## src/rtl/eeprom_pkg.sv

```systemverilog
// eeprom_pkg: operation codes, arbiter states and device code shared with the EEPROM controller
package eeprom_pkg;
  localparam logic [1:0] P_W = 2'd1;
  localparam logic [1:0] P_R = 2'd2;
  localparam logic [3:0] DEV_CODE = 4'b1010;
  typedef enum logic [2:0] {S_IDLE, S_ISSUE, S_WSTREAM, S_WAIT_DONE, S_RELEASE} state_t;
  function automatic logic op_ok(input logic [1:0] t, input logic [7:0] n);
    return (t == P_W || t == P_R) && n != 8'd0;
  endfunction
endpackage

```

## src/rtl/eeprom_user_arbiter_if.sv

```systemverilog
// eeprom_user_arbiter_if: operation, write-stream and read-stream bus between arbiter and controller
interface eeprom_user_arbiter_if;
  logic [2:0] eeprom_addr;
  logic [15:0] op_addr;
  logic [1:0] op_type;
  logic [7:0] op_len;
  logic op_valid;
  logic ctrl_ready;
  logic [7:0] wdata;
  logic wvalid;
  logic wsop;
  logic weop;
  logic [7:0] rdata;
  logic rvalid;
  modport master (
    output eeprom_addr, op_addr, op_type, op_len, op_valid, wdata, wvalid, wsop, weop,
    input ctrl_ready, rdata, rvalid
  );
  modport slave (
    input eeprom_addr, op_addr, op_type, op_len, op_valid, wdata, wvalid, wsop, weop,
    output ctrl_ready, rdata, rvalid
  );
endinterface

```

## src/rtl/rr_arb2.sv

```systemverilog
// rr_arb2: two-input round-robin selector remembering the last served requester
module rr_arb2 (
  input  logic       i_clk,
  input  logic       i_rst_n,
  input  logic [1:0] i_req,
  input  logic       i_update,
  input  logic       i_served_id,
  output logic       o_sel
);
  logic last_q;
  always_ff @(posedge i_clk or negedge i_rst_n)
    if (!i_rst_n) last_q <= 1'b1;
    else if (i_update) last_q <= i_served_id;
  assign o_sel = &i_req ? ~last_q : i_req[1];
endmodule

```

## src/rtl/eeprom_user_arbiter.sv

```systemverilog
// eeprom_user_arbiter: round-robin owner of the EEPROM controller for whole transactions of two requesters
module eeprom_user_arbiter
  import eeprom_pkg::*;
#(
  parameter logic [23:0] P_TIMEOUT_CYC = 24'd2_000_000
) (
  input  logic        i_clk,
  input  logic        i_rst_n,
  input  logic [2:0]  i_req0_eeprom_addr,
  input  logic [15:0] i_req0_addr,
  input  logic [1:0]  i_req0_type,
  input  logic [7:0]  i_req0_len,
  input  logic        i_req0_valid,
  output logic        o_req0_ready,
  input  logic [7:0]  i_req0_wdata,
  input  logic        i_req0_wvalid,
  input  logic        i_req0_wsop,
  input  logic        i_req0_weop,
  output logic [7:0]  o_req0_rdata,
  output logic        o_req0_rvalid,
  output logic        o_req0_err,
  input  logic [2:0]  i_req1_eeprom_addr,
  input  logic [15:0] i_req1_addr,
  input  logic [1:0]  i_req1_type,
  input  logic [7:0]  i_req1_len,
  input  logic        i_req1_valid,
  output logic        o_req1_ready,
  input  logic [7:0]  i_req1_wdata,
  input  logic        i_req1_wvalid,
  input  logic        i_req1_wsop,
  input  logic        i_req1_weop,
  output logic [7:0]  o_req1_rdata,
  output logic        o_req1_rvalid,
  output logic        o_req1_err,
  eeprom_user_arbiter_if.master bus,
  output logic [1:0]  o_grant,
  output logic        o_timeout
);
  state_t state_q, state_d;
  logic owner_q, owner_d;
  logic [1:0] grant_q, grant_d;
  logic [2:0] eaddr_q, eaddr_d;
  logic [15:0] addr_q, addr_d;
  logic [1:0] type_q, type_d;
  logic [7:0] len_q, len_d;
  logic [7:0] rcnt_q, rcnt_d;
  logic op_valid_q, op_valid_d;
  logic rdy_q;
  logic [1:0] err_q, err_d;
  logic [1:0] rvalid_q, rvalid_d;
  logic [7:0] rdata_q;
  logic [23:0] wd_q, wd_d;
  logic sel, hs, upd, upd_id, rbeat, idle;
  logic [2:0] s_eaddr;
  logic [15:0] s_addr;
  logic [1:0] s_type;
  logic [7:0] s_len;
  rr_arb2 u_arb (
    .i_clk       (i_clk),
    .i_rst_n     (i_rst_n),
    .i_req       ({i_req1_valid, i_req0_valid}),
    .i_update    (upd),
    .i_served_id (upd_id),
    .o_sel       (sel)
  );
  assign idle = state_q == S_IDLE;
  assign o_req0_ready = i_rst_n & idle & bus.ctrl_ready & ~sel;
  assign o_req1_ready = i_rst_n & idle & bus.ctrl_ready & sel;
  assign hs = sel ? i_req1_valid & o_req1_ready : i_req0_valid & o_req0_ready;
  assign s_eaddr = sel ? i_req1_eeprom_addr : i_req0_eeprom_addr;
  assign s_addr = sel ? i_req1_addr : i_req0_addr;
  assign s_type = sel ? i_req1_type : i_req0_type;
  assign s_len = sel ? i_req1_len : i_req0_len;
  assign o_timeout = !idle && state_q != S_RELEASE && wd_q == P_TIMEOUT_CYC - 24'd1;
  assign bus.wvalid = state_q == S_WSTREAM && (owner_q ? i_req1_wvalid : i_req0_wvalid);
  assign bus.wsop = state_q == S_WSTREAM && (owner_q ? i_req1_wsop : i_req0_wsop);
  assign bus.weop = state_q == S_WSTREAM && (owner_q ? i_req1_weop : i_req0_weop);
  assign bus.wdata = state_q == S_WSTREAM ? (owner_q ? i_req1_wdata : i_req0_wdata) : 8'd0;
  assign rbeat = state_q == S_WAIT_DONE && type_q == P_R && bus.rvalid && rcnt_q != len_q;
  assign bus.eeprom_addr = eaddr_q;
  assign bus.op_addr = addr_q;
  assign bus.op_type = type_q;
  assign bus.op_len = len_q;
  assign bus.op_valid = op_valid_q;
  assign o_grant = grant_q;
  assign o_req0_err = err_q[0];
  assign o_req1_err = err_q[1];
  assign o_req0_rvalid = rvalid_q[0];
  assign o_req1_rvalid = rvalid_q[1];
  assign o_req0_rdata = rvalid_q[0] ? rdata_q : 8'd0;
  assign o_req1_rdata = rvalid_q[1] ? rdata_q : 8'd0;
  always_comb begin
    state_d = state_q;
    owner_d = owner_q;
    grant_d = grant_q;
    eaddr_d = eaddr_q;
    addr_d = addr_q;
    type_d = type_q;
    len_d = len_q;
    op_valid_d = op_valid_q;
    err_d = 2'b00;
    rvalid_d = rbeat ? (owner_q ? 2'b10 : 2'b01) : 2'b00;
    rcnt_d = rcnt_q + {7'd0, rbeat};
    wd_d = idle ? 24'd0 : wd_q + 24'd1;
    upd = 1'b0;
    upd_id = owner_q;
    case (state_q)
      S_IDLE: begin
        rcnt_d = 8'd0;
        if (hs) begin
          owner_d = sel;
          eaddr_d = s_eaddr;
          addr_d = s_addr;
          type_d = s_type;
          len_d = s_len;
          if (op_ok(s_type, s_len)) begin
            state_d = S_ISSUE;
            grant_d = sel ? 2'b10 : 2'b01;
            op_valid_d = 1'b1;
          end else begin
            err_d = sel ? 2'b10 : 2'b01;
            upd = 1'b1;
            upd_id = sel;
          end
        end
      end
      S_ISSUE:
        if (op_valid_q && bus.ctrl_ready) begin
          op_valid_d = 1'b0;
          state_d = type_q == P_W ? S_WSTREAM : S_WAIT_DONE;
        end
      S_WSTREAM: state_d = bus.wvalid && bus.weop ? S_WAIT_DONE : S_WSTREAM;
      S_WAIT_DONE:
        if (type_q == P_W ? (bus.ctrl_ready && !rdy_q) : (rcnt_q == len_q && bus.ctrl_ready))
          state_d = S_RELEASE;
      default: begin
        state_d = S_IDLE;
        upd = 1'b1;
      end
    endcase
    if (o_timeout) begin
      state_d = S_RELEASE;
      op_valid_d = 1'b0;
    end
    if (state_d == S_RELEASE) grant_d = 2'b00;
  end
  always_ff @(posedge i_clk or negedge i_rst_n)
    if (!i_rst_n) begin
      state_q <= S_IDLE;
      owner_q <= 1'b0;
      grant_q <= 2'b00;
      eaddr_q <= 3'd0;
      addr_q <= 16'd0;
      type_q <= 2'd0;
      len_q <= 8'd0;
      rcnt_q <= 8'd0;
      op_valid_q <= 1'b0;
      rdy_q <= 1'b0;
      err_q <= 2'b00;
      rvalid_q <= 2'b00;
      rdata_q <= 8'd0;
      wd_q <= 24'd0;
    end else begin
      state_q <= state_d;
      owner_q <= owner_d;
      grant_q <= grant_d;
      eaddr_q <= eaddr_d;
      addr_q <= addr_d;
      type_q <= type_d;
      len_q <= len_d;
      rcnt_q <= rcnt_d;
      op_valid_q <= op_valid_d;
      rdy_q <= bus.ctrl_ready;
      err_q <= err_d;
      rvalid_q <= rvalid_d;
      rdata_q <= rbeat ? bus.rdata : rdata_q;
      wd_q <= wd_d;
    end
endmodule

```

## src/flat_wrapper.sv

```systemverilog
// flat-port wrapper written by rule: the top's interface ports become plain ports
module eeprom_user_arbiter_flat import eeprom_pkg::*;
#(
  parameter logic [23:0] P_TIMEOUT_CYC = 24'd2_000_000
)
  (i_clk, i_rst_n, i_req0_eeprom_addr, i_req0_addr, i_req0_type, i_req0_len, i_req0_valid, o_req0_ready, i_req0_wdata, i_req0_wvalid, i_req0_wsop, i_req0_weop, o_req0_rdata, o_req0_rvalid, o_req0_err, i_req1_eeprom_addr, i_req1_addr, i_req1_type, i_req1_len, i_req1_valid, o_req1_ready, i_req1_wdata, i_req1_wvalid, i_req1_wsop, i_req1_weop, o_req1_rdata, o_req1_rvalid, o_req1_err, o_grant, o_timeout, bus_eeprom_addr, bus_op_addr, bus_op_type, bus_op_len, bus_op_valid, bus_wdata, bus_wvalid, bus_wsop, bus_weop, bus_ctrl_ready, bus_rdata, bus_rvalid);
  eeprom_user_arbiter_if bus_i ();
  input  logic i_clk;
  input  logic i_rst_n;
  input  logic [2:0] i_req0_eeprom_addr;
  input  logic [15:0] i_req0_addr;
  input  logic [1:0] i_req0_type;
  input  logic [7:0] i_req0_len;
  input  logic i_req0_valid;
  output logic o_req0_ready;
  input  logic [7:0] i_req0_wdata;
  input  logic i_req0_wvalid;
  input  logic i_req0_wsop;
  input  logic i_req0_weop;
  output logic [7:0] o_req0_rdata;
  output logic o_req0_rvalid;
  output logic o_req0_err;
  input  logic [2:0] i_req1_eeprom_addr;
  input  logic [15:0] i_req1_addr;
  input  logic [1:0] i_req1_type;
  input  logic [7:0] i_req1_len;
  input  logic i_req1_valid;
  output logic o_req1_ready;
  input  logic [7:0] i_req1_wdata;
  input  logic i_req1_wvalid;
  input  logic i_req1_wsop;
  input  logic i_req1_weop;
  output logic [7:0] o_req1_rdata;
  output logic o_req1_rvalid;
  output logic o_req1_err;
  output logic [1:0] o_grant;
  output logic o_timeout;
  output wire logic [$bits(bus_i.eeprom_addr)-1:0] bus_eeprom_addr;
  output wire logic [$bits(bus_i.op_addr)-1:0] bus_op_addr;
  output wire logic [$bits(bus_i.op_type)-1:0] bus_op_type;
  output wire logic [$bits(bus_i.op_len)-1:0] bus_op_len;
  output wire logic [$bits(bus_i.op_valid)-1:0] bus_op_valid;
  output wire logic [$bits(bus_i.wdata)-1:0] bus_wdata;
  output wire logic [$bits(bus_i.wvalid)-1:0] bus_wvalid;
  output wire logic [$bits(bus_i.wsop)-1:0] bus_wsop;
  output wire logic [$bits(bus_i.weop)-1:0] bus_weop;
  input wire logic [$bits(bus_i.ctrl_ready)-1:0] bus_ctrl_ready;
  input wire logic [$bits(bus_i.rdata)-1:0] bus_rdata;
  input wire logic [$bits(bus_i.rvalid)-1:0] bus_rvalid;
  assign bus_eeprom_addr = bus_i.eeprom_addr;
  assign bus_op_addr = bus_i.op_addr;
  assign bus_op_type = bus_i.op_type;
  assign bus_op_len = bus_i.op_len;
  assign bus_op_valid = bus_i.op_valid;
  assign bus_wdata = bus_i.wdata;
  assign bus_wvalid = bus_i.wvalid;
  assign bus_wsop = bus_i.wsop;
  assign bus_weop = bus_i.weop;
  assign bus_i.ctrl_ready = bus_ctrl_ready;
  assign bus_i.rdata = bus_rdata;
  assign bus_i.rvalid = bus_rvalid;
  eeprom_user_arbiter #(.P_TIMEOUT_CYC(P_TIMEOUT_CYC)) u_core (.i_clk(i_clk), .i_rst_n(i_rst_n), .i_req0_eeprom_addr(i_req0_eeprom_addr), .i_req0_addr(i_req0_addr), .i_req0_type(i_req0_type), .i_req0_len(i_req0_len), .i_req0_valid(i_req0_valid), .o_req0_ready(o_req0_ready), .i_req0_wdata(i_req0_wdata), .i_req0_wvalid(i_req0_wvalid), .i_req0_wsop(i_req0_wsop), .i_req0_weop(i_req0_weop), .o_req0_rdata(o_req0_rdata), .o_req0_rvalid(o_req0_rvalid), .o_req0_err(o_req0_err), .i_req1_eeprom_addr(i_req1_eeprom_addr), .i_req1_addr(i_req1_addr), .i_req1_type(i_req1_type), .i_req1_len(i_req1_len), .i_req1_valid(i_req1_valid), .o_req1_ready(o_req1_ready), .i_req1_wdata(i_req1_wdata), .i_req1_wvalid(i_req1_wvalid), .i_req1_wsop(i_req1_wsop), .i_req1_weop(i_req1_weop), .o_req1_rdata(o_req1_rdata), .o_req1_rvalid(o_req1_rvalid), .o_req1_err(o_req1_err), .bus(bus_i), .o_grant(o_grant), .o_timeout(o_timeout));
endmodule
```

## config.mk

```make
export PLATFORM = asap7
export DESIGN_NAME = eeprom_user_arbiter_flat
export DESIGN_NICKNAME = d
export VERILOG_FILES = /design/src/rtl/eeprom_pkg.sv /design/src/rtl/eeprom_user_arbiter_if.sv /design/src/rtl/rr_arb2.sv /design/src/rtl/eeprom_user_arbiter.sv /design/src/flat_wrapper.sv
export SDC_FILE = /design/constraint.sdc
export NUM_CORES = 1
export LEC_CHECK = 0
export BUFFER_PORTS_ARGS = -buffer_cell BUFx2_ASAP7_75t_R
export CAP_MARGIN = 5
export CELL_PAD_IN_SITES_DETAIL_PLACEMENT = 0
export CELL_PAD_IN_SITES_GLOBAL_PLACEMENT = 1
export CORE_ASPECT_RATIO = 0.5
export CORE_UTILIZATION = 25
export CORNER = BC
export DETAILED_ROUTE_END_ITERATION = 6
export GPL_TIMING_DRIVEN = 0
export PLACE_DENSITY_LB_ADDON = 0.1
export SLEW_MARGIN = 20
export SYNTH_ARGS = -nofsm -noshare
export SYNTH_HDL_FRONTEND = slang
export SYNTH_HIERARCHICAL = 1
export SYNTH_MINIMUM_KEEP_SIZE = 0
export SYNTH_SLANG_ARGS = --single-unit
```

## constraint.sdc

```tcl
# times in ps, capacitances in fF
create_clock -name i_clk -period 305 [get_ports i_clk]
set_input_delay 30.5 -clock i_clk [delete_from_list [all_inputs] [get_ports i_clk]]
set_output_delay 30.5 -clock i_clk [all_outputs]
set_load 1 [all_outputs]
```

# Yosys cells after proc, flatten, opt, wreduce, memory -nomap -nowiden
# Index checks and enable logic that the tools add are counted.
[classes] add_sub_neg=2 n_eq_ne=15 muxes=45 bitwise=8 reduce_logical=27
[op_table] op="$mux W8" n=6
[op_table] op="$add A24 B1 Y24 const B" n=1
[op_table] op="$eq A24 B21 Y1 const B" n=1
[op_table] op="$mux W24" n=1
[op_table] op="$mux W2" n=11
[op_table] op="$mux W3" n=6
[op_table] op="$mux W1" n=17
[op_table] op="$mux W16" n=1
[op_table] op="$logic_and A1 B1 Y1" n=13
[op_table] op="$pmux W3 S4" n=1
[op_table] op="$add A8 B1 Y8" n=1
[op_table] op="$eq A8 B8 Y1" n=1
[op_table] op="$ne A8 B8 Y1" n=1
[op_table] op="$reduce_bool A8 Y1" n=1
[op_table] op="$and A1 B1 Y1" n=6
[op_table] op="$eq A3 B2 Y1 const B" n=2
[op_table] op="$ne A3 B2 Y1 const B" n=2
[op_table] op="$ne A3 B3 Y1 const B" n=2
[op_table] op="$reduce_bool A2 Y1" n=3
[op_table] op="$eq A2 B1 Y1 const B" n=2
[op_table] op="$eq A2 B2 Y1 const B" n=2
[op_table] op="$pmux W1 S2" n=2
[op_table] op="$reduce_and A2 Y1" n=2
[op_table] op="$reduce_and A4 Y1" n=1
[op_table] op="other kinds (9)" n=11
[word_totals] regBits=82 word_cells=112

# Logic depth before layout (Yosys ltp)
# Gate-level depths: netlist of run 1.
[logic_depth] ltp_word=13 depth_mapped=11 depth_no_buf=9

# By module
# The synthesis of run 1 kept the hierarchy.
[modules_own_cells] module="eeprom_user_arbiter" n_inst=1 cells_each=517 area_each_um2=69.532 seq_area_each_um2=30.705
[modules_own_cells] module="rr_arb2" n_inst=1 cells_each=6 area_each_um2=0.758 seq_area_each_um2=0.379

# Worst setup path before layout of run 1
# No wires, ideal clock.
[synth_timing] path_kind="register -> register" startpoint="register u_core.u_arb.last_q" endpoint="register u_core.u_arb.last_q" t_arrival_ps=216.2 setup_slack_ps=74.2 stages_incl_launch_ff=11 path_buffers=2 synth_period_minus_slack_ps=230.8 path_cell_list="DFFASRHQNx1 -> OA21x2 -> BUFx2 -> INVx1 -> OA21x2 -> OA211x2 -> BUFx2 -> NOR2x1 -> OR2x2 -> NOR2x1 -> AO21x2"
[synth_between] elab_chain_len=9
[synth_rtl] element="start: declaration" line_no="rr_arb2.sv:10" text="logic last_q;"
[synth_rtl] element="start signal: assignment" line_no="rr_arb2.sv:13" text="else if (i_update) last_q <= i_served_id;"
[synth_rtl] element="$not A1 Y1 (*)" line_no="rr_arb2.sv:14" text="assign o_sel = &i_req ? ~last_q : i_req[1];"
[synth_rtl] element="$mux W1 (*)" line_no="rr_arb2.sv:14"
[synth_rtl] element="via u_core.sel" line_no="eeprom_user_arbiter.sv:53" text="logic sel, hs, upd, upd_id, rbeat, idle;"
[synth_rtl] element="$mux W2" line_no="eeprom_user_arbiter.sv:72" text="assign s_type = sel ? i_req1_type : i_req0_type;"
[synth_rtl] element="$eq A2 B1 Y1 or $eq A2 B2 Y1 (tied branches)" line_no="eeprom_pkg.sv:8" text="return (t == P_W || t == P_R) && n != 8'd0;"
[synth_rtl] element="$logic_or A1 B1 Y1" line_no="eeprom_pkg.sv:8"
[synth_rtl] element="$logic_and A1 B1 Y1" line_no="eeprom_pkg.sv:8"
[synth_rtl] element="$mux W1" line_no="eeprom_user_arbiter.sv:116" text="if (op_ok(s_type, s_len)) begin"
[synth_rtl] element="$mux W1 (*)" line_no="eeprom_user_arbiter.sv:110" text="if (hs) begin"
[synth_rtl] element="$pmux W1 S2 (*)" line_no="eeprom_user_arbiter.sv:107" text="case (state_q)"
[synth_rtl] element="via u_core.upd" line_no="eeprom_user_arbiter.sv:53"
# Mark *: on every way through the listed nets, which the timed path passes. The rest lies on a longest branch.
# A chain may end at the register's enable or synchronous reset.

# Worst setup path in the final report of run 1
[layout_timing] startpoint="register u_core.wd_q[0]" endpoint="output o_timeout"
[layout_between] elab_chain_len=2
[layout_rtl] element="start: declaration" line_no="eeprom_user_arbiter.sv:52" text="logic [23:0] wd_q, wd_d;"
[layout_rtl] element="start signal: assignment" line_no="eeprom_user_arbiter.sv:177" text="wd_q <= wd_d;"
[layout_rtl] element="$eq A24 B21 Y1" line_no="eeprom_user_arbiter.sv:74" text="assign o_timeout = !idle && state_q != S_RELEASE && wd_q == P_TIMEOUT_CYC - 24'd1;"
[layout_rtl] element="$logic_and A1 B1 Y1" line_no="eeprom_user_arbiter.sv:74"
[layout_rtl] element="end: declaration" line_no="flat_wrapper.sv:37" text="output logic o_timeout;"
# Every way passes these cells.

==> flow_metrics.env, run 1 <==
export IMPL_status="finished, final reports clean"
export IMPL_reg2reg_slack_ps=53
export IMPL_rsz0062_at_grt="no"
export IMPL_dr_pass1_iters=3
export IMPL_grt_max_degree=84
export IMPL_power_frac_clock_pct=21.7
export IMPL_fp_dieW_um=25.7
export IMPL_ios=160
export IMPL_netSwitchingFraction_pct=35.6
export IMPL_max_cap_violations=0
export IMPL_hold_end="u_core/owner_q"
export IMPL_drc=0
export IMPL_via_per_inst=6.41
export IMPL_hold_violations=0
export IMPL_cts_tree="built"
export IMPL_layoutNonFillerInstCount=879
export IMPL_synth_flop_cell="DFFASRHQNx1"
export IMPL_period_share_pct=92.6
export IMPL_area_delta_synth_final_pct=31.2
export IMPL_arrival_ps=252
export IMPL_drive_gt1_share_pct=41.5
export IMPL_slew_violations=0
export IMPL_portBuffers=159
export IMPL_holdPathStages=2
export IMPL_ir_drop_v=0.00463
export IMPL_ys_seq_area_share_pct=44.2
export IMPL_worstHoldStart="i_req1_valid"
export IMPL_postSynthCellCount=523
export IMPL_synth_seq_cells=82
export IMPL_grtUsageTotal_pct=6.33
export IMPL_nFillCells=1396
export IMPL_crit_type="flip-flop to output pin"
export IMPL_power_switching_mw=0.617
export IMPL_clock_sinks=82
export IMPL_ant_nets=0
export IMPL_fmax_mhz=3540
export IMPL_synth_cell_area_um2=70.3
export IMPL_cellPowerDensity_nw_per_um2=18800
export IMPL_cp_required_ps=275
export IMPL_dr_wl_m3_um=805
export IMPL_final_util_pct=33.6
export IMPL_intPower_mw=1.12
export IMPL_dieArea_um2=356
export IMPL_syn_avg_cell_area_um2=0.134
export IMPL_dp_cells=848
export IMPL_root_buffer="BUFx8"
export IMPL_final_nets=882
export IMPL_period_needed_ps=283
export IMPL_p_comb_share_pct=41.7
export IMPL_r2r_cells=10
export IMPL_numCtsBuffers=9
export IMPL_hold_path_class="primary input to flip-flop"
export IMPL_htreeDepth=3
export IMPL_worst_pin_slew_ps=76.1
export IMPL_async_reset_ff_share_pct=100
export IMPL_cp_start_kind="flip-flop"
export IMPL_drt_total_wl_um=1830
export IMPL_r2r_end="u_core/u_arb/last_q"
export IMPL_ctsResizeCount=0
export IMPL_final_cell_mix="194 x BUFx2, 83 x INVx1, 82 x DFFASRHQNx1, 82 x TIEHIx1, 58 x NAND2x1"
export IMPL_clockBufferDepth=2
export IMPL_grt_pass1_vias=5259
export IMPL_yosys_warnings=34
export IMPL_fp_coreArea_um2=275
export IMPL_cp_max_fo=6
export IMPL_gp_congestion=0.535
export IMPL_insertion_delay_ps=43
export IMPL_final_setup_skew_ps=2.59
export IMPL_final_common_cell="BUFx2"
export IMPL_initial_utilization_pct=25.6
export IMPL_dp_hpwl_um=1400
export IMPL_netlist_cell_type_count=33
export IMPL_dr_wl_m4_um=112
export IMPL_leakage_nw=48.7
export IMPL_worstSetupEndpointType="output pin"
export IMPL_diodes=0
export IMPL_r2r_start="u_core/u_arb/last_q"
export IMPL_clkTransAtPathRegs_ps=12
export IMPL_wl_per_cell_um=2.08
export IMPL_overflow=0
export IMPL_wl_m2_um=743
export IMPL_cts_setup_buffers=0
export IMPL_drtIter0Drc=92
export IMPL_grt_first_pass_wirelength_um=2790
export IMPL_rows=43
export IMPL_maxSlewHeadroom_pct=76.2
export IMPL_seq_power_share_pct=36.6
export IMPL_setup_viol=0
export IMPL_die_y_um=13.9
export IMPL_vias=5630
[registers in the layout, indices dropped and copies added (netlist names), 3 cells and up]
register                cells
u_core/rdata_q              8
u_core/state_q              3
u_core/wd_q                24
u_core/bus.op_len           8
u_core/bus.op_addr         16
u_core/rcnt_q               8
u_core/bus.eeprom_addr      3
[metal layers]
layer	share of wire [%]	global-route usage, %	up-vias
M1	-	-	2165
M2	41	13.5	3042
M3	44	11.4	270
M4	6.1	2.73	151
M5	9.3	3.76	2
M6	0	0	0
M7	0	0	-
[metrics by stage]
stage,setup TNS (ps),power (mW),instance area (µm²),worst slack (ps),hold slack (ps)
floorplan,0,1.14,73.8,74.2,4.71
global placement,-74.2,1.37,87.9,-8.26,34.3
detailed placement,0,1.37,87.9,31.7,34.3
CTS,0,1.75,91.3,18.4,1.06
global route,0,1.81,92.2,12.8,0.451
finish,0,1.73,92.2,22.4,3.64
[power groups by stage]
| stage | Sequential [mW] | Combinational [mW] | Clock, mW |
|---|---|---|---|
| after global placement | 0.645 | 0.725 | 0 |
| after CTS | 0.637 | 0.731 | 0.386 |
| after floorplan | 0.627 | 0.512 | 0 |
| after detailed placement | 0.645 | 0.727 | 0 |
| after global routing | 0.645 | 0.768 | 0.397 |
| final | 0.635 | 0.722 | 0.376 |
[synth_stat cells, types with 5 or more instances]
cell type / instances / area [µm²]
OR2x2: 5 / 0.437
AO21x1: 26 / 2.27
XNOR2x2: 14 / 2.25
OR5x1: 6 / 0.700
NOR2x1: 27 / 2.36
AND2x2: 38 / 3.32
OR3x1: 14 / 1.22
OAI21x1: 11 / 1.28
INVx1: 83 / 3.63
OA211x2: 31 / 3.62
AOI21x1: 30 / 3.50
DFFASRHQNx1: 82 / 31.1
NAND2x1: 58 / 5.07
OR4x1: 9 / 0.919
AND3x1: 27 / 2.36
BUFx2: 22 / 1.60
OA21x2: 15 / 1.53
[how the worst max path moves through the flow]
stage          slack, ps                   end  cells past startpoint                 from
6_report              22             o_timeout                      5       u_core/wd_q[0]
3_3_place_gp          -8  u_core/bus.op_len[3]                      6              i_rst_n
2_1_floorplan         74   u_core/u_arb/last_q                     10  u_core/u_arb/last_q
3_5_place_dp          32  u_core/bus.op_len[3]                      6              i_rst_n
5_1_grt               13             o_timeout                      5       u_core/wd_q[0]
4_1_cts               18             o_timeout                      5       u_core/wd_q[0]
[layout make-up]
class	instances	area, µm²	share of cell area, %
multi-input combinational	331	33.6	36.4
sequential	82	31.1	33.7
timing repair buffer	174	13.2	14.3
inverter	83	3.63	3.94
tie	82	3.59	3.89
clock buffer	14	2.52	2.74
tap	86	2.51	2.72
buffer	25	1.92	2.09
clock inverter	2	0.175	0.190
[worst max-delay path: stages, from the launching register on]
cell,delay (ps)
DFFASRHQNx1,54
OR5x2,52
OR3x4,38
OR4x1,39
INVx1,11
BUFx2,15
[kinds of logic (layout without fill, tap and decap cells)]
group                  Yosys count  count (layout)  synth area share (%)
buffers and inverters          108             298                  7.90
AND/OR/NAND/NOR                194             194                  25.0
XOR/XNOR                        15              15                  3.42
flip-flops                      82              82                  44.2
AO/OA/AOI/OAI                  122             122                  19.3
other                            2              82                 0.124
[timing repair]
action | 4_1_cts | 5_1_grt
setup endpoints to repair | 0 | 0
hold endpoints to repair | 9 | 22
hold buffers | 10 | 3
(Power assumes the default switching activity.)
==> run 2: changes to the inputs <==
Settings changed: BUFFER_PORTS_ARGS -buffer_cell BUFx2_ASAP7_75t_R to -buffer_cell BUFx4_ASAP7_75t_R, RECOVER_POWER from default to 25.
==> run 2 against run 1 <==
Compared with the run above:
- first-iteration DRC count is 27% lower
- combinational power is 10% higher
- utilization up 1.2 points
- die area stayed put
- non-clock buffer count decreased by 12
- global-route usage is essentially flat
- power rose by 3.9%
- via count decreased by 2.5%
- critical path depth is the same
- cell area rose by 3.4%
- final cell count fell by 1.4%
- largest cell class unchanged
==> flow_metrics.env, run 2 (synthesized netlist as in run 1, its figures left out) <==
export IMPL_regMostFlops="u_core/wd_q"
export IMPL_grt_first_pass_wirelength_um=2830
export IMPL_worst_pin_slew_ps=164
export IMPL_ant_nets=0
export IMPL_insertion_delay_ps=43
export IMPL_final_cell_mix="158 x BUFx4, 83 x INVx1, 82 x DFFASRHQNx1, 82 x TIEHIx1, 58 x NAND2x1"
export IMPL_hold_path_class="primary input to flip-flop"
export IMPL_path_buf_inv=2
export IMPL_r2r_start="u_core/u_arb/last_q"
export IMPL_cts_setup_buffers=0
export IMPL_setup_viol=0
export IMPL_overflow=0
export IMPL_cp_start_kind="flip-flop"
export IMPL_dieArea_um2=356
export IMPL_seq_power_share_pct=35.3
export IMPL_clock_sinks=82
export IMPL_cellPowerDensity_nw_per_um2=18900
export IMPL_drt_total_wl_um=1810
export IMPL_via_per_inst=6.33
export IMPL_power_frac_clock_pct=20.4
export IMPL_dp_cells=848
export IMPL_final_setup_skew_ps=2.51
export IMPL_slew_violations=0
export IMPL_dp_slack_ps=38.5
export IMPL_fin_ws_ps=18.4
export IMPL_drive_gt1_share_pct=40.6
export IMPL_dr_pass1_iters=4
export IMPL_arrival_ps=256
export IMPL_clkTransAtPathRegs_ps=13
export IMPL_power_switching_mw=0.621
export IMPL_final_area_um2=95.4
export IMPL_r2r_cells=10
export IMPL_r2r_end="u_core/u_arb/last_q"
export IMPL_crit_type="flip-flop to output pin"
export IMPL_holdPathStages=2
export IMPL_holdBufCountCts=1
export IMPL_htreeDepth=3
export IMPL_intPower_mw=1.18
export IMPL_ir_drop_v=0.00476
export IMPL_status="finished, final reports clean"
export IMPL_root_buffer="BUFx8"
export IMPL_worstSetupEndpointType="output pin"
export IMPL_rsz0062_at_grt="no"
export IMPL_grt_max_degree=84
export IMPL_die_y_um=13.9
export IMPL_area_delta_synth_final_pct=35.7
export IMPL_ios=160
export IMPL_vias=5487
export IMPL_layoutNonFillerInstCount=867
export IMPL_crit_family="simple AND/OR/NAND/NOR gates"
export IMPL_fmax_mhz=3490
export IMPL_netSwitchingFraction_pct=34.5
export IMPL_fp_coreArea_um2=275
export IMPL_reg2reg_slack_ps=55
export IMPL_period_share_pct=94.0
export IMPL_path_cells="OR5x2, OR3x4, OR4x1, INVx1, BUFx4"
export IMPL_dp_hpwl_um=1410
export IMPL_fp_dieW_um=25.7
export IMPL_final_common_cell="BUFx4"
export IMPL_cts_tree="built"
export IMPL_leakage_nw=53.1
export IMPL_initial_utilization_pct=25.6
export IMPL_hold_violations=0
export IMPL_portBuffers=159
export IMPL_gp_congestion=0.534
export IMPL_period_needed_ps=287
export IMPL_numCtsBuffers=9
export IMPL_cp_max_fo=6
export IMPL_maxSlewHeadroom_pct=48.8
export IMPL_p_comb_share_pct=44.3
export IMPL_drc=0
export IMPL_clockBufferDepth=2
export IMPL_placed_cell_area_um2=92.5
export IMPL_hold_end="u_core/rdy_q"
export IMPL_rows=43
export IMPL_final_nets=870
export IMPL_grtUsageTotal_pct=6.36
export IMPL_ctsResizeCount=0
export IMPL_cpPeakStageDelay_ps=54
export IMPL_drtIter0Drc=67
export IMPL_wl_per_cell_um=2.09
export IMPL_largest_register_ffs=24
export IMPL_slowest_stage="DFFASRHQNx1"
export IMPL_max_cap_violations=0
export IMPL_grt_pass1_vias=5394
export IMPL_cp_required_ps=275
export IMPL_final_util_pct=34.7
export IMPL_tns_ps=0
export IMPL_diodes=0
export IMPL_worstHoldStart="bus_ctrl_ready"
run 2: area by class of cell:
| type | count | area [µm²] |
|---|---|---|
| sequential | 82 | 31.1 |
| multi-input combinational | 331 | 33.6 |
| tie | 82 | 3.59 |
| fill | 1412 | 179 |
| clock inverter | 4 | 0.365 |
| tap | 86 | 2.51 |
| buffer | 25 | 1.92 |
| timing repair buffer | 162 | 16.4 |
| clock buffer | 12 | 2.27 |
| inverter | 83 | 3.63 |
run 2: how the worst max path moves through the flow:
stage | start | cells after the start | to
final | u_core/wd_q[0] | 5 | o_timeout
after global routing | u_core/wd_q[0] | 5 | o_timeout
after CTS | u_core/wd_q[0] | 5 | o_timeout
after detailed placement | i_rst_n | 6 | u_core/bus.op_len[5]
after global placement | i_req0_valid | 12 | u_core/u_arb/last_q
after floorplan | u_core/u_arb/last_q | 10 | u_core/u_arb/last_q
run 2: metal layers:
| layer | wire (µm) | track usage (%) | vias up |
|---|---|---|---|
| M7 | 0 | 0 | - |
| M6 | 0 | 0 | 0 |
| M5 | 179 | 3.94 | 2 |
| M4 | 125 | 3.05 | 148 |
| M3 | 800 | 11.2 | 270 |
| M2 | 703 | 13.4 | 2926 |
| M1 | - | - | 2141 |
run 2: per-stage QoR:
stage	power [mW]	hold WS, ps
2_1_floorplan	1.14	4.71
3_3_place_gp	1.45	38.5
3_5_place_dp	1.45	38.5
4_1_cts	1.83	3.18
5_1_grt	1.88	2.99
6_report	1.80	6.32
run 2: worst reg2reg max path: stages (launching register included):
cell	delay [ps]
DFFASRHQNx1	45
OA21x2	21
BUFx2	23
INVx1	29
OA21x2	25
OA211x2	18
BUFx2	19
NOR2x1	16
OR2x2	22
NOR2x1	7
AO21x2	13
run 2: power by group through the flow:
| stage | registers, mW | logic (mW) | clock network [mW] |
|---|---|---|---|
| 2_1_floorplan | 0.627 | 0.512 | 0 |
| 3_3_place_gp | 0.645 | 0.807 | 0 |
| 3_5_place_dp | 0.645 | 0.809 | 0 |
| 4_1_cts | 0.637 | 0.811 | 0.378 |
| 5_1_grt | 0.646 | 0.845 | 0.390 |
| 6_report | 0.635 | 0.797 | 0.368 |
==> run 3: changes to the inputs <==
Settings changed: SYNTH_HIERARCHICAL 1 to default, SYNTH_MINIMUM_KEEP_SIZE 0 to default.
==> run 3 against run 2 <==
Compared with the run above:
- clock-buffer cell count is 1 higher
- sequential power down 3.3%
- maximum frequency increased by 1.7%
- register-to-register slack worse by 17 ps
- final cell count is 2.7% lower
==> flow_metrics.env, run 3 <==
export IMPL_leakage_nw=51.5
export IMPL_drt_total_wl_um=1730
export IMPL_path_cells="OR5x1, OR3x1, INVx1, AND4x1, BUFx3, BUFx4"
export IMPL_synth_seq_cells=82
export IMPL_overflow=0
export IMPL_ant_nets=0
export IMPL_via_per_inst=6.36
export IMPL_clockBufferDepth=2
export IMPL_dr_pass1_iters=4
export IMPL_die_y_um=13.7
export IMPL_yosysMostFrequentCell="DFFASRHQNx1"
export IMPL_root_buffer="BUFx8"
export IMPL_crit_type="flip-flop to output pin"
export IMPL_final_nets=847
export IMPL_drc=0
export IMPL_portBuffers=159
export IMPL_cp_required_ps=275
export IMPL_yosysTopAreaCell="DFFASRHQNx1"
export IMPL_grtUsageTotal_pct=6.28
export IMPL_cp_depth=6
export IMPL_dr_wl_m3_um=792
export IMPL_period_share_pct=92.4
export IMPL_worstSetupEndpointType="output pin"
export IMPL_diodes=0
export IMPL_final_cell_mix="158 x BUFx4, 82 x DFFASRHQNx1, 82 x TIEHIx1, 77 x INVx1, 53 x NAND2x1"
export IMPL_arrival_ps=251
export IMPL_fmax_mhz=3550
export IMPL_final_area_um2=93.5
export IMPL_slew_violations=0
export IMPL_wl_m2_um=663
export IMPL_netlist_cell_type_count=29
export IMPL_hold_violations=0
export IMPL_cp_start_kind="flip-flop"
export IMPL_dp_hpwl_um=1350
export IMPL_ys_seq_area_share_pct=45.4
export IMPL_largest_register_ffs=24
export IMPL_placed_cell_area_um2=90.7
export IMPL_status="finished, final reports clean"
export IMPL_tns_ps=0
export IMPL_fp_dieW_um=25.4
export IMPL_clkTransAtPathRegs_ps=13
export IMPL_path_buf_inv=3
export IMPL_async_reset_ff_share_pct=100
export IMPL_ctsResizeCount=0
export IMPL_critPathCapture="o_timeout"
export IMPL_dr_wl_m4_um=125
export IMPL_cp_max_fo=5
export IMPL_cts_setup_buffers=0
export IMPL_grt_pass1_vias=5141
export IMPL_setup_viol=0
export IMPL_final_util_pct=34.5
export IMPL_holdPathStages=2
export IMPL_insertion_delay_ps=43
export IMPL_drtIter0Drc=108
export IMPL_dp_cells=825
export IMPL_ios=160
export IMPL_syn_avg_cell_area_um2=0.137
export IMPL_cellPowerDensity_nw_per_um2=18300
export IMPL_dieArea_um2=348
export IMPL_cts_tree="built"
export IMPL_gp_congestion=0.550
export IMPL_reg2reg_slack_ps=38
export IMPL_grt_max_degree=84
export IMPL_slowest_stage="DFFASRHQNx1"
export IMPL_yosys_warnings=1
export IMPL_area_delta_synth_final_pct=36.6
export IMPL_fp_coreArea_um2=271
export IMPL_crit_family="simple AND/OR/NAND/NOR gates"
export IMPL_r2r_cells=6
export IMPL_grt_first_pass_wirelength_um=2710
export IMPL_synth_top_area_share_pct=45.4
export IMPL_r2r_end="u_core.wd_q[21]"
export IMPL_ir_drop_v=0.00404
export IMPL_final_setup_skew_ps=2.68
export IMPL_crit_start="u_core.wd_q[0]"
export IMPL_netlist_top_cells_count="82 x DFFASRHQNx1, 77 x INVx1, 53 x NAND2x1, 35 x AND2x2, 33 x OA211x2"
export IMPL_max_cap_violations=0
export IMPL_clock_sinks=82
export IMPL_postSynthCellCount=499
export IMPL_wl_per_cell_um=2.05
export IMPL_htreeDepth=3
export IMPL_synth_flop_cell="DFFASRHQNx1"
export IMPL_r2r_start="u_core.wd_q[0]"
export IMPL_layoutNonFillerInstCount=844
export IMPL_rows=43
export IMPL_rsz0062_at_grt="no"
export IMPL_regMostFlops="u_core.wd_q"
export IMPL_hold_path_class="primary input to flip-flop"
export IMPL_final_common_cell="BUFx4"
export IMPL_yosys_top_cells_area="DFFASRHQNx1 45%, NAND2x1 6.8%, OA211x2 5.6%, AOI21x1 5.3%, INVx1 4.9%"
export IMPL_cpPeakStageDelay_ps=54
export IMPL_vias=5367
export IMPL_drive_gt1_share_pct=41.4
export IMPL_initial_utilization_pct=25.3
export IMPL_numCtsBuffers=9
export IMPL_period_needed_ps=282
export IMPL_maxSlewHeadroom_pct=45.3
export IMPL_synth_cell_area_um2=68.5
export IMPL_worst_pin_slew_ps=175
[run 3: changes by cell type after synthesis, sizes merged, moves of 3 or more]
| cell | previous run | this run |
|---|---|---|
| AND4 | 2 | 5 |
| XOR2 | 1 | 10 |
| OA21 | 15 | 12 |
| AO21 | 27 | 19 |
| NOR2 | 27 | 23 |
| NAND2 | 58 | 53 |
| XNOR2 | 14 | 10 |
| INV | 83 | 77 |
| OR4 | 11 | 8 |
| OR5 | 7 | 4 |
[run 3: where the power goes]
part           total, mW  switching (mW)  internal, mW  leakage (nW)
Clock              0.361           0.150         0.211          2.28
Combinational      0.735           0.310         0.425          40.0
Sequential         0.614           0.120         0.494          9.25
Total               1.71           0.580          1.13          51.5
[run 3: cell families after synthesis]
logic type,synth area share [%]
DFF,45.4
other,0.0639
xor gates and xnor gates,4.68
and+or+nand+nor,23.8
AOI/OAI and AO/OA,18.4
buffers and inverters,7.71
[run 3: worst min path at each step]
| stage | startpoint | endpoint | slack, ps |
|---|---|---|---|
| finish | bus_rdata[0] | u_core.rdata_q[0] | 7 |
| global route | bus_rdata[2] | u_core.rdata_q[2] | 3 |
| CTS | bus_rdata[0] | u_core.rdata_q[0] | 4 |
| detailed placement | u_core.bus.eeprom_addr[2] | u_core.bus.eeprom_addr[2] | 39 |
| global placement | u_core.bus.op_addr[13] | u_core.bus.op_addr[13] | 39 |
| floorplan | i_rst_n | u_core.u_arb.last_q | 5 |
[run 3: layout make-up]
class                   count  area, µm²
plain buffers              26       1.91
clock buffers              13       2.39
clock inverters             3      0.219
fillers                  1399        177
inverters                  77       3.37
multi-input cells         313       32.1
flip-flops and latches     82       31.1
well taps                  86       2.51
tie cells                  82       3.59
repair buffers            162       16.4
[run 3: timing repair]
action / 4_1_cts / 5_1_grt
endpoints found under the setup margin: 0 / 0
hold buffers: 1 / 1
endpoints found under the hold margin: 1 / 13
[run 3: stage by stage]
step	power [mW]	setup WS [ps]	hold WS [ps]
2_1_floorplan	1.06	53.2	4.71
3_3_place_gp	1.37	30.9	39.3
3_5_place_dp	1.37	30.7	39.3
4_1_cts	1.74	20.1	4.05
5_1_grt	1.79	11.4	3.23
6_report	1.71	23.1	7.43
[run 3: metal layers]
layer / global-route usage, % / vias to the layer above / share of wire [%]
M7: 0 / - / 0
M2: 12.9 / 2887 / 38
M3: 11.5 / 262 / 46
M6: 0 / 0 / 0
M1: - / 2062 / -
M4: 3.04 / 156 / 7.2
M5: 3.65 / 0 / 8.5
